<file path="src/rtl/entropy_harvester_pkg.sv">
// Shared types and constants for the TRNG entropy harvester slice.
package trng_pkg;

  typedef enum logic {
    VN_EMPTY      = 1'b0,
    VN_HAVE_FIRST = 1'b1
  } vn_state_e;

  localparam int unsigned          OVF_CNT_W = 16;
  localparam logic [OVF_CNT_W-1:0] OVF_MAX   = '1;

  function automatic logic [OVF_CNT_W-1:0] ovf_sat_inc(input logic [OVF_CNT_W-1:0] v);
    return (v == OVF_MAX) ? v : v + 1'b1;
  endfunction

endpackage

</file>
<file path="src/rtl/entropy_harvester_if.sv">
// Valid/ready word delivery bus between the harvester and its consumer.
interface entropy_harvester_if #(
  parameter int unsigned WORD_W = 32
) ();
  logic [WORD_W-1:0] word_out;
  logic              word_valid;
  logic              word_ready;

  modport master (output word_out, output word_valid, input  word_ready);
  modport slave  (input  word_out, input  word_valid, output word_ready);
endinterface

</file>
<file path="src/rtl/entropy_harvester_vn.sv">
// Von Neumann corrector: pairs successive samples, emits first bit of unequal pairs.
module vn_debiaser
  import trng_pkg::*;
#(
  parameter int unsigned VN_EN = 1
) (
  input  logic clk_in,
  input  logic rst_n,
  input  logic clear,
  input  logic bit_in,
  input  logic bit_vld,
  output logic bit_out,
  output logic bit_out_vld
);

  vn_state_e state_q, state_d;
  logic      first_q, first_d;
  logic      pair_emit;

  always_ff @(posedge clk_in or negedge rst_n) begin
    if (!rst_n) begin
      state_q <= VN_EMPTY;
      first_q <= 1'b0;
    end else begin
      state_q <= state_d;
      first_q <= first_d;
    end
  end

  always_comb begin
    state_d   = state_q;
    first_d   = first_q;
    pair_emit = 1'b0;
    if (clear) begin
      state_d = VN_EMPTY;
    end else if (bit_vld) begin
      case (state_q)
        VN_EMPTY: begin
          first_d = bit_in;
          state_d = VN_HAVE_FIRST;
        end
        VN_HAVE_FIRST: begin
          pair_emit = (first_q != bit_in);
          state_d   = VN_EMPTY;
        end
        default: state_d = VN_EMPTY;
      endcase
    end
  end

  // (0,1) -> 0 and (1,0) -> 1, i.e. the stored first bit
  assign bit_out     = (VN_EN != 0) ? first_q   : bit_in;
  assign bit_out_vld = (VN_EN != 0) ? pair_emit : bit_vld;

endmodule

</file>
<file path="src/rtl/entropy_harvester.sv">
// Raw entropy synchroniser/XOR combiner, VN corrector, repetition-count test and word packer.
module entropy_harvester
  import trng_pkg::*;
#(
  parameter int unsigned NUM_CH      = 4,
  parameter int unsigned SYNC_STAGES = 2,
  parameter int unsigned WORD_W      = 32,
  parameter int unsigned VN_EN       = 1,
  parameter int unsigned RCT_LIMIT   = 32
) (
  input  logic                 clk_in,
  input  logic                 rst_n,
  input  logic                 enable,
  input  logic [NUM_CH-1:0]    raw_bits,
  entropy_harvester_if.master  bus,
  output logic [OVF_CNT_W-1:0] overflow_cnt,
  output logic                 health_fail
);

  localparam int unsigned CNT_W = $clog2(WORD_W + 1);
  localparam int unsigned RCT_W = $clog2(RCT_LIMIT + 1);

  logic [NUM_CH-1:0]    sync_q [SYNC_STAGES];
  logic                 comb_q;
  logic [WORD_W-1:0]    shreg_q, shreg_d;
  logic [CNT_W-1:0]     bitcnt_q, bitcnt_d;
  logic [RCT_W-1:0]     rct_q, rct_d;
  logic                 last_q, last_d;
  logic                 hf_q, hf_d;
  logic [WORD_W-1:0]    word_q, word_d;
  logic                 valid_q, valid_d;
  logic [OVF_CNT_W-1:0] ovf_q, ovf_d;
  logic                 taken, vn_bit, vn_vld, complete;
  logic [WORD_W-1:0]    next_word;

  // Synchroniser and combiner free-run regardless of enable
  always_ff @(posedge clk_in or negedge rst_n) begin
    if (!rst_n) begin
      for (int unsigned i = 0; i < SYNC_STAGES; i++) sync_q[i] <= '0;
      comb_q <= 1'b0;
    end else begin
      sync_q[0] <= raw_bits;
      for (int unsigned i = 1; i < SYNC_STAGES; i++) sync_q[i] <= sync_q[i-1];
      comb_q <= ^sync_q[SYNC_STAGES-1];
    end
  end

  assign taken = enable & ~hf_q;

  vn_debiaser #(.VN_EN(VN_EN)) u_vn (
    .clk_in      (clk_in),
    .rst_n       (rst_n),
    .clear       (~enable),
    .bit_in      (comb_q),
    .bit_vld     (taken),
    .bit_out     (vn_bit),
    .bit_out_vld (vn_vld)
  );

  assign next_word = {shreg_q[WORD_W-2:0], vn_bit};

  always_comb begin
    shreg_d  = shreg_q;
    bitcnt_d = bitcnt_q;
    rct_d    = rct_q;
    last_d   = last_q;
    hf_d     = hf_q;
    word_d   = word_q;
    valid_d  = valid_q;
    ovf_d    = ovf_q;
    complete = 1'b0;
    if (!enable) begin
      shreg_d  = '0;
      bitcnt_d = '0;
      rct_d    = '0;
      hf_d     = 1'b0;
    end else begin
      if (taken) begin
        last_d = comb_q;
        rct_d  = (rct_q != '0 && comb_q == last_q) ? rct_q + 1'b1 : RCT_W'(1);
        if (rct_d >= RCT_W'(RCT_LIMIT)) hf_d = 1'b1;
      end
      if (vn_vld) begin
        shreg_d = next_word;
        if (bitcnt_q == CNT_W'(WORD_W - 1)) begin
          bitcnt_d = '0;
          complete = 1'b1;
        end else begin
          bitcnt_d = bitcnt_q + 1'b1;
        end
      end
    end
    // A completed word displaces the held one only if it is free or being consumed now
    if (complete) begin
      if (!valid_q || bus.word_ready) begin
        word_d  = next_word;
        valid_d = 1'b1;
      end else begin
        ovf_d = ovf_sat_inc(ovf_q);
      end
    end else if (valid_q && bus.word_ready) begin
      valid_d = 1'b0;
    end
  end

  always_ff @(posedge clk_in or negedge rst_n) begin
    if (!rst_n) begin
      shreg_q  <= '0;
      bitcnt_q <= '0;
      rct_q    <= '0;
      last_q   <= 1'b0;
      hf_q     <= 1'b0;
      word_q   <= '0;
      valid_q  <= 1'b0;
      ovf_q    <= '0;
    end else begin
      shreg_q  <= shreg_d;
      bitcnt_q <= bitcnt_d;
      rct_q    <= rct_d;
      last_q   <= last_d;
      hf_q     <= hf_d;
      word_q   <= word_d;
      valid_q  <= valid_d;
      ovf_q    <= ovf_d;
    end
  end

  assign bus.word_out   = word_q;
  assign bus.word_valid = valid_q;
  assign overflow_cnt   = ovf_q;
  assign health_fail    = hf_q;

endmodule

</file>
<file path="src/flat_wrapper.sv">
// flat-port wrapper written by rule: the top's interface ports become plain ports
module entropy_harvester_flat import trng_pkg::*;
#(
  parameter int unsigned NUM_CH      = 4,
  parameter int unsigned SYNC_STAGES = 2,
  parameter int unsigned WORD_W      = 32,
  parameter int unsigned VN_EN       = 1,
  parameter int unsigned RCT_LIMIT   = 32
)
  (clk_in, rst_n, enable, raw_bits, overflow_cnt, health_fail, bus_word_out, bus_word_valid, bus_word_ready);
  entropy_harvester_if #(.WORD_W(WORD_W)) bus_i ();
  input  logic clk_in;
  input  logic rst_n;
  input  logic enable;
  input  logic [NUM_CH-1:0] raw_bits;
  output logic [OVF_CNT_W-1:0] overflow_cnt;
  output logic health_fail;
  output wire logic [$bits(bus_i.word_out)-1:0] bus_word_out;
  output wire logic [$bits(bus_i.word_valid)-1:0] bus_word_valid;
  input wire logic [$bits(bus_i.word_ready)-1:0] bus_word_ready;
  assign bus_word_out = bus_i.word_out;
  assign bus_word_valid = bus_i.word_valid;
  assign bus_i.word_ready = bus_word_ready;
  entropy_harvester #(.NUM_CH(NUM_CH), .SYNC_STAGES(SYNC_STAGES), .WORD_W(WORD_W), .VN_EN(VN_EN), .RCT_LIMIT(RCT_LIMIT)) u_core (.clk_in(clk_in), .rst_n(rst_n), .enable(enable), .raw_bits(raw_bits), .bus(bus_i), .overflow_cnt(overflow_cnt), .health_fail(health_fail));
endmodule
</file>
<file path="config.mk">
export PLATFORM = asap7
export DESIGN_NAME = entropy_harvester_flat
export DESIGN_NICKNAME = d
export VERILOG_FILES = /design/src/rtl/entropy_harvester_pkg.sv /design/src/rtl/entropy_harvester_if.sv /design/src/rtl/entropy_harvester_vn.sv /design/src/rtl/entropy_harvester.sv /design/src/flat_wrapper.sv
export SDC_FILE = /design/constraint.sdc
export NUM_CORES = 1
export LEC_CHECK = 0
export BUFFER_PORTS_ARGS = -buffer_cell BUFx4_ASAP7_75t_R
export CORE_MARGIN = 1
export CORE_UTILIZATION = 51
export CORNER = TC
export DETAILED_ROUTE_END_ITERATION = 12
export GPL_TIMING_DRIVEN = 0
export PLACE_DENSITY = 0.7
export REMOVE_ABC_BUFFERS = 1
export SLEW_MARGIN = 20
export SYNTH_ARGS = -nofsm -noshare
export SYNTH_HDL_FRONTEND = slang
export SYNTH_HIERARCHICAL = 1
export SYNTH_MINIMUM_KEEP_SIZE = 0
export SYNTH_SLANG_ARGS = --single-unit
</file>
<file path="constraint.sdc">
# times in ps, capacitances in fF
create_clock -name clk_in -period 452 [get_ports clk_in]
set_input_delay 90.4 -clock clk_in [delete_from_list [all_inputs] [get_ports clk_in]]
set_output_delay 90.4 -clock clk_in [all_outputs]
set_load 5 [all_outputs]
</file>
<file path="asap7_excerpts/config.mk">
# From asap7/config.mk (excerpt)
# A value set with ?= is a default, which the design's own settings replace.
export DONT_USE_CELLS          = *x1p*_ASAP7* *xp*_ASAP7*
export DONT_USE_CELLS          += SDF* ICG*
export IO_PLACER_H             ?= M4
export IO_PLACER_V             ?= M5
export PLACE_DENSITY ?= 0.60
export MIN_ROUTING_LAYER       ?= M2
export MIN_CLK_ROUTING_LAYER   ?= M4
export MAX_ROUTING_LAYER       ?= M7
</file>
<file path="asap7_excerpts/tech.lef">
# From asap7/lef/asap7_tech_1x_201209.lef (excerpt)
LAYER M2
  TYPE ROUTING ;
  DIRECTION HORIZONTAL ;
  WIDTH 0.018 ;
  PITCH 0.045 0.036 ;
END M2
LAYER M3
  TYPE ROUTING ;
  DIRECTION VERTICAL ;
  PITCH 0.036 ;
  WIDTH 0.018 ;
END M3
LAYER M4
  TYPE ROUTING ;
  DIRECTION HORIZONTAL ;
  PITCH 0.048 ;
  WIDTH 0.024 ;
END M4
LAYER M5
  TYPE ROUTING ;
  DIRECTION VERTICAL ;
  PITCH 0.048 ;
  WIDTH 0.024 ;
END M5
LAYER M6
  TYPE ROUTING ;
  DIRECTION HORIZONTAL ;
  PITCH 0.064 ;
  WIDTH 0.032 ;
END M6
LAYER M7
  TYPE ROUTING ;
  DIRECTION VERTICAL ;
  PITCH 0.064 ;
  WIDTH 0.032 ;
  TYPE ROUTING ;
  DIRECTION VERTICAL ;
END M7
# From asap7/lef/asap7sc7p5t_28_R_1x_220121a.lef (excerpt)
SITE asap7sc7p5t
  CLASS CORE ;
  SIZE 0.054 BY 0.270 ;
END asap7sc7p5t
</file>
<file path="asap7_excerpts/setRC.tcl">
# From asap7/setRC.tcl (excerpt)
# Resistance in kohm and capacitance in fF, per um of wire. Final timing uses extracted values instead.
set_layer_rc -layer M2 -resistance 4.62311E-02 -capacitance 1.84542E-01
set_layer_rc -layer M3 -resistance 3.63251E-02 -capacitance 1.53955E-01
set_layer_rc -layer M4 -resistance 2.03083E-02 -capacitance 1.89434E-01
set_layer_rc -layer M5 -resistance 1.93005E-02 -capacitance 1.71593E-01
set_layer_rc -layer M6 -resistance 1.18619E-02 -capacitance 1.76146E-01
set_layer_rc -layer M7 -resistance 1.25311E-02 -capacitance 1.47030E-01
set_wire_rc -signal -resistance 3.23151E-02 -capacitance 1.73323E-01
set_wire_rc -clock -resistance 5.13971E-02 -capacitance 1.44549E-01
</file>
<file path="asap7_excerpts/cells.lib">
/* An excerpt, not the whole library; the values are those that the flow read. Cells: for some kinds
   of gate, the type with the most total area after synthesis. Some cells of the worst setup path
   after synthesis are included. Some of that path's arcs have their delay table, in full. Further
   tables are examples, with their first few index points only. Units and nominal conditions, the
   same in each file, are given once. Everything else is left out. */
/* asap7/lib/NLDM/asap7sc7p5t_INVBUF_RVT_TT_nldm_220122.lib.gz */
library (asap7sc7p5t_INVBUF_RVT_TT_nldm_211120) {
  delay_model : table_lookup;
  capacitive_load_unit (1,ff);
  leakage_power_unit : "1pW";
  time_unit : "1ps";
  voltage_unit : "1V";
  nom_temperature : 25;
  nom_voltage : 0.7;
  operating_conditions (PVT_0P7V_25C) {
    process : 1;
    temperature : 25;
    voltage : 0.7;
  }
  lu_table_template (delay_template_7x7_x1) {
    variable_1 : input_net_transition;
    variable_2 : total_output_net_capacitance;
  }
  cell (INVx1_ASAP7_75t_R) {
    area : 0.04374;
    leakage_power () {
      value : 51.1588;
    }
    pin (Y) {
      direction : output;
      function : "!A";
      max_capacitance : 46.08;
    }
    pin (A) {
      direction : input;
      capacitance : 0.619928;
      rise_capacitance : 0.619928;
      fall_capacitance : 0.619647;
    }
  }
  cell (INVx2_ASAP7_75t_R) {
    area : 0.05832;
    pin (Y) {
      direction : output;
      function : "!A";
      max_capacitance : 92.16;
      timing () {
        related_pin : "A";
        timing_sense : negative_unate;
        timing_type : combinational;
        cell_fall (delay_template_7x7_x1) {
          index_1 ("5, 10, 20, 40, 80, 160, 320");
          index_2 ("1.44, 2.88, 5.76, 11.52, 23.04, 46.08, 92.16");
          values ( \
            "5.72438, 8.12161, 12.8499, 22.1735, 40.862, 78.2716, 153.012", \
            "7.30973, 9.83937, 14.5092, 23.8839, 42.5137, 79.938, 154.639", \
            "9.59509, 12.9774, 18.1067, 27.4291, 46.1422, 83.5147, 158.124", \
            "12.5998, 17.2747, 24.2315, 34.7631, 53.3924, 90.5851, 165.239", \
            "16.4394, 22.9061, 32.6405, 46.77, 67.9027, 104.956, 179.416", \
            "21.1929, 30.1373, 43.4081, 62.7872, 91.71, 134.283, 208.809", \
            "26.7563, 38.9331, 57.5861, 84.5454, 124.127, 182.486, 267.653" \
          );
        }
      }
    }
    pin (A) {
      direction : input;
      capacitance : 1.19281;
      rise_capacitance : 1.19281;
      fall_capacitance : 1.19161;
    }
  }
}
/* asap7/lib/NLDM/asap7sc7p5t_SEQ_RVT_TT_nldm_220123.lib */
library (asap7sc7p5t_SEQ_RVT_TT_nldm_220123) {
  power_lut_template (passive_power_template_7x1) {
    variable_1 : input_transition_time;
  }
  cell (DFFASRHQNx1_ASAP7_75t_R) {
    area : 0.37908;
    leakage_power () {
      value : 288.555;
    }
    pin (QN) {
      direction : output;
      function : "IQN";
      max_capacitance : 46.08;
    }
    pin (CLK) {
      direction : input;
      capacitance : 0.462899;
      rise_capacitance : 0.462899;
      fall_capacitance : 0.461096;
      internal_power () {
        when : "(!D * !RESETN * !SETN * !QN)";
        rise_power (passive_power_template_7x1) {
          index_1 ("5, 10");
          values ( \
            "0.267014, 0.264108" \
          );
        }
      }
    }
    pin (D) {
      direction : input;
      capacitance : 0.561679;
      rise_capacitance : 0.561679;
      fall_capacitance : 0.558755;
    }
    pin (RESETN) {
      direction : input;
      capacitance : 0.73979;
      rise_capacitance : 0.73979;
      fall_capacitance : 0.737324;
    }
    pin (SETN) {
      direction : input;
      capacitance : 1.07945;
      rise_capacitance : 1.07724;
      fall_capacitance : 1.07945;
    }
    ff (IQN,IQNN) {
      clear : "!SETN";
      clocked_on : "CLK";
      next_state : "!D";
      preset : "!RESETN";
    }
  }
}
/* asap7/lib/NLDM/asap7sc7p5t_SIMPLE_RVT_TT_nldm_211120.lib.gz */
library (asap7sc7p5t_SIMPLE_RVT_TT_nldm_211120) {
  lu_table_template (delay_template_7x7_x1) {
    variable_1 : input_net_transition;
    variable_2 : total_output_net_capacitance;
  }
  cell (AND4x2_ASAP7_75t_R) {
    area : 0.11664;
    pin (Y) {
      direction : output;
      function : "(A * B * C * D)";
      max_capacitance : 92.16;
      timing () {
        related_pin : "C";
        timing_sense : positive_unate;
        timing_type : combinational;
        cell_rise (delay_template_7x7_x1) {
          index_1 ("5, 10, 20, 40, 80, 160, 320");
          index_2 ("1.44, 2.88, 5.76, 11.52, 23.04, 46.08, 92.16");
          values ( \
            "35.3745, 40.118, 47.7964, 60.8338, 84.5461, 130.48, 221.766", \
            "36.4583, 41.1861, 48.8631, 61.8993, 85.6117, 131.555, 222.85", \
            "38.2882, 43.0265, 50.7215, 63.7453, 87.4678, 133.407, 224.706", \
            "41.8059, 46.535, 54.1687, 67.2168, 90.9541, 136.886, 228.188", \
            "47.6268, 52.4955, 60.3749, 73.5749, 97.4174, 143.381, 234.701", \
            "56.9291, 62.0109, 70.018, 83.418, 107.527, 153.92, 245.118", \
            "70.0443, 75.5164, 83.9591, 97.5264, 121.728, 168, 259.642" \
          );
        }
      }
    }
    pin (A) {
      direction : input;
      capacitance : 0.594102;
      rise_capacitance : 0.593134;
      fall_capacitance : 0.594102;
    }
    pin (B) {
      direction : input;
      capacitance : 0.551155;
      rise_capacitance : 0.551155;
      fall_capacitance : 0.540222;
    }
    pin (C) {
      direction : input;
      capacitance : 0.548683;
      rise_capacitance : 0.548683;
      fall_capacitance : 0.536434;
    }
    pin (D) {
      direction : input;
      capacitance : 0.565816;
      rise_capacitance : 0.565816;
      fall_capacitance : 0.553128;
    }
  }
  cell (NAND2x1_ASAP7_75t_R) {
    area : 0.08748;
    leakage_power () {
      value : 91.2355;
    }
    pin (Y) {
      direction : output;
      function : "(!A) + (!B)";
      max_capacitance : 46.08;
    }
    pin (A) {
      direction : input;
      capacitance : 0.990183;
      rise_capacitance : 0.990183;
      fall_capacitance : 0.953971;
    }
    pin (B) {
      direction : input;
      capacitance : 0.990331;
      rise_capacitance : 0.988843;
      fall_capacitance : 0.990331;
    }
  }
}
</file>
# The excerpt's cells in the synthesized netlist
# synth_cells_by_type
cell,n,total_area_um2
DFFASRHQNx1,105,39.803
NAND2x1,64,5.599
INVx1,86,3.762
AND4x2,3,0.350
INVx2,2,0.117
other types (27),183,19.493
all cells,443,69.124

# Slew, load and delay along the worst setup path after synthesis
# Ideal clock, no wire load.
# synth_launch
path_type,in2reg
input_arrival_ps,90.4
# synth_path_arcs
cell,pins,edges,input_transition_ps,load_cap_fF,cell_delay_ps
NAND2x1,B to Y,rise to fall,0.0,3.51,13.0
INVx1,A to Y,fall to rise,26.6,3.80,27.2
AND4x2,C to Y,rise to rise,38.2,0.53,38.5
BUFx2,A to Y,rise to rise,12.8,3.76,25.0
INVx2,A to Y,rise to fall,20.5,6.63,19.7
NOR2x1,A to Y,fall to rise,25.4,2.60,22.6
AND4x2,B to Y,rise to rise,28.4,2.34,42.5
BUFx6f,A to Y,rise to rise,21.0,7.09,23.4
AND3x1,C to Y,rise to rise,14.9,2.47,33.5
XNOR2x1,B to Y,rise to rise,28.5,0.56,24.0
# synth_capture
arrival_ps,359.7
required_ps,423.9
setup_slack_ps,64.1

==> metrics <==
residual DRC count 0; Comb power frac 0.123; CTS sink cnt 105; via count normalized by instance count 6.26; power density over cell area 4620 mW/mm^2; worst reg2reg setup slack 46 ps; busiest layer in global routing M2; area growth from synthesis to layout 21.7%; switching power of the nets 121 uW; portion of total power attributed to sequential cells 0.481; final number of max-transition violations 0; Setup crit start enable; Global Route Usage Sum 0.0782; drt total wl 1.11 mm; M2 track utilization from global routing 0.170; proportion of layout cells with a drive suffix above 1 0.297; endpoint type of the worst setup path flop; CP Data Required Time 501 ps; Final #Nets 613; category of the worst setup path launch point input port; Initial Utilization 0.525; top_reg_cell synth DFFASRHQNx1_ASAP7_75t_R; num rows 42; quantity of hold-fixing buffers added after cts 0; top cells by area, synth DFFASRHQNx1_ASAP7_75t_R 58%, NAND2x1_ASAP7_75t_R 8.1%, INVx1_ASAP7_75t_R 5.4%; number of buffers between clock root and the deepest sink 2; clock tree from TritonCTS built; reg-to-reg endpoint u_core/bus.word_out[31]; Yosys top cell area share 0.576; final-layout fill cell count 704; average detailed-routed wire length per instance 1.60 microns; via count 4338; area of the mapped netlist 69.1 sq um; flop and latch count out of synthesis 105; worst reg2reg path depth 10; most used standard cells in the synthesized netlist 105 x DFFASRHQNx1_ASAP7_75t_R, 86 x INVx1_ASAP7_75t_R, 64 x NAND2x1_ASAP7_75t_R, 35 x OA21x2_ASAP7_75t_R, 32 x OA211x2_ASAP7_75t_R; clock network latency to the later pin of the worst-skew pair 66 ps; final worst path period need 429 ps; count of boundary I/O pins 58; setup repair after global routing missed its margin no; slack of the critical path 23.2 ps; global-route wire length before repair 1.87 mm; Int Power 268 uW; sequential cell area fraction in the yosys report 0.576; LEAKAGE 0.0698 uW; Starting DRT DRC Count 104; number of buffers created by CTS 9; category of the critical setup timing path in2reg; Critical path destination u_core/bus.word_out[31]; transition time at the pin with the least slew margin 187 ps; overall die area 186 sq um; Post-Route Skew 4.58 ps; cell type with the highest aggregate area in the netlist DFFASRHQNx1_ASAP7_75t_R; Max Clock Freq 2.33 GHz; post-placement setup slack -206 ps; global-route M3 utilization 0.160; cell count after synthesis 443; post-synth cell types 32; FF/Latch Area 39.8 sq um; number of endpoints failing setup at the final stage 0; worst hold start raw_bits[3]; Tot Pwr 389 uW; area used by multi-input combinational logic 24.0 sq um; residual antenna-violating net count after detailed routing 0; worst max-slew margin expressed relative to the limit 0.415; highest fanout seen on the critical path 42; net switching share of the total power 0.311; number of buffers added on ports 57; routability congestion estimate from global placement 0.536; share of power burned in the clock network 0.396; HP Class in2reg; overall overflow remaining after global route 0; run status finished clean; Die Span Y 13.6 microns; via count of the first global-routing pass 4160; first drt pass iteration count 4; share of async-settable or async-resettable flops after synthesis 1.00; pin count of the biggest net entering global routing 106; total count of hold-check failures in the final report 0; die span in x 13.6 microns; area of the placeable core 132 sq um; average size of a mapped cell 0.156 sq um; clock transition time at the flip-flop clock pins of the worst setup and hold paths 29 ps; H-tree lvl count 3; most repeated cell in the gate-level netlist after synthesis DFFASRHQNx1_ASAP7_75t_R; number of violations of the max-capacitance limit 0; DP Wirelength 725 microns; arrival time of the worst setup path 478 ps; Synthesis Warnings 34; peak supply drop 1860 uV; Reg2Reg Launch Point u_core/health_fail; M4 usage 0.0238; Clock Tree Root BUFx4_ASAP7_75t_R; fraction of the cycle the final worst path needs 0.949; number of antenna diodes 0
## power by group through the flow
stage | Clock (uW) | Sequential (uW) | Combinational, uW
after floorplan | 0 | 192 | 32.8
after global placement | 0 | 193 | 43.2
after detailed placement | 0 | 193 | 43.9
after CTS | 157 | 187 | 45.1
after global routing | 164 | 187 | 50.8
final | 154 | 187 | 47.7
## registers in the layout, indices dropped and copies added (netlist names), 6 cells and up
signal	cells
u_core/bus.word_out	32
u_core/shreg_q	31
u_core/overflow_cnt	16
u_core/sync_q	8
u_core/bitcnt_q	6
u_core/rct_q	6
## cells in the final DEF (no fill, tap or decap), types with 5 or more instances in the layout
cell and instances:
AND2x2_ASAP7_75t_R 7, AND3x1_ASAP7_75t_R 10, AND4x1_ASAP7_75t_R 5, AO21x1_ASAP7_75t_R 9, BUFx4_ASAP7_75t_R 66, BUFx6f_ASAP7_75t_R 6
DFFASRHQNx1_ASAP7_75t_R 105, INVx1_ASAP7_75t_R 85, NAND2x1_ASAP7_75t_R 64, NOR2x1_ASAP7_75t_R 11, OA211x2_ASAP7_75t_R 32, OA21x2_ASAP7_75t_R 35
OR3x1_ASAP7_75t_R 7, OR4x1_ASAP7_75t_R 7, TIEHIx1_ASAP7_75t_R 105, XNOR2x1_ASAP7_75t_R 7, XNOR2x2_ASAP7_75t_R 10
## metrics by stage
step           hold slack [ps]  instance area (sq um)  TNS [ps]  instances   util
6_report                  28.0                   84.1         0        693  0.639
5_1_grt                   22.1                   84.1         0        693  0.639
4_1_cts                   25.9                   83.2         0        691  0.632
3_5_place_dp              47.4                   81.3     -9360        674  0.617
3_3_place_gp              46.9                   80.4    -15900        668  0.611
2_1_floorplan             46.6                   72.1     -7204        527      -
## critical path, stage by stage
cell                 delay (ps)
BUFx4_ASAP7_75t_R            41
NAND2x1_ASAP7_75t_R          37
INVx2_ASAP7_75t_R            28
AND4x2_ASAP7_75t_R           48
INVx5_ASAP7_75t_R            31
NOR2x1_ASAP7_75t_R           30
AND3x2_ASAP7_75t_R           51
BUFx6f_ASAP7_75t_R           31
BUFx6f_ASAP7_75t_R           25
BUFx6f_ASAP7_75t_R           23
OA21x2_ASAP7_75t_R           22
## worst min-delay path by stage
stage | end | slack [ps] | depth (start not counted)
3_5_place_dp | u_core/sync_q[3] | 47 | 1
3_3_place_gp | u_core/sync_q[3] | 47 | 1
2_1_floorplan | u_core/sync_q[0] | 47 | 1
6_report | u_core/sync_q[7] | 28 | 1
4_1_cts | u_core/sync_q[7] | 26 | 1
5_1_grt | u_core/sync_q[7] | 22 | 1
## layer usage
| layer | routed length (microns) | vias to the layer above |
|---|---|---|
| M1 | - | 1615 |
| M2 | 421 | 2465 |
| M3 | 562 | 211 |
| M4 | 87 | 47 |
| M5 | 41 | 0 |
| M6 | 0 | 0 |
| M7 | 0 | - |
## cell type report
cell class	instances	share of cell area
clock buffer	14	0.0199
sequential	105	0.473
timing repair buffer	66	0.0910
tie	105	0.0546
multi-input combinational	230	0.285
clock inverter	1	0.000866
inverter	88	0.0468
tap	84	0.0291
## logic make-up after synthesis
| kind of cell | share of synthesized area |
|---|---|
| buffers and inverters | 0.0780 |
| DFF | 0.576 |
| other | 0.00127 |
| AOI/OAI and AO/OA | 0.135 |
| and+or+nand+nor | 0.162 |
| xor gates and xnor gates | 0.0479 |
## repair_timing
action,4_1_cts,5_1_grt
cloned,1,0
gates resized for setup,3,2
setup buffers,1,0
endpoints found under the setup margin,51,20
pin swaps,1,0
Power figures use the tool's default switching activity.
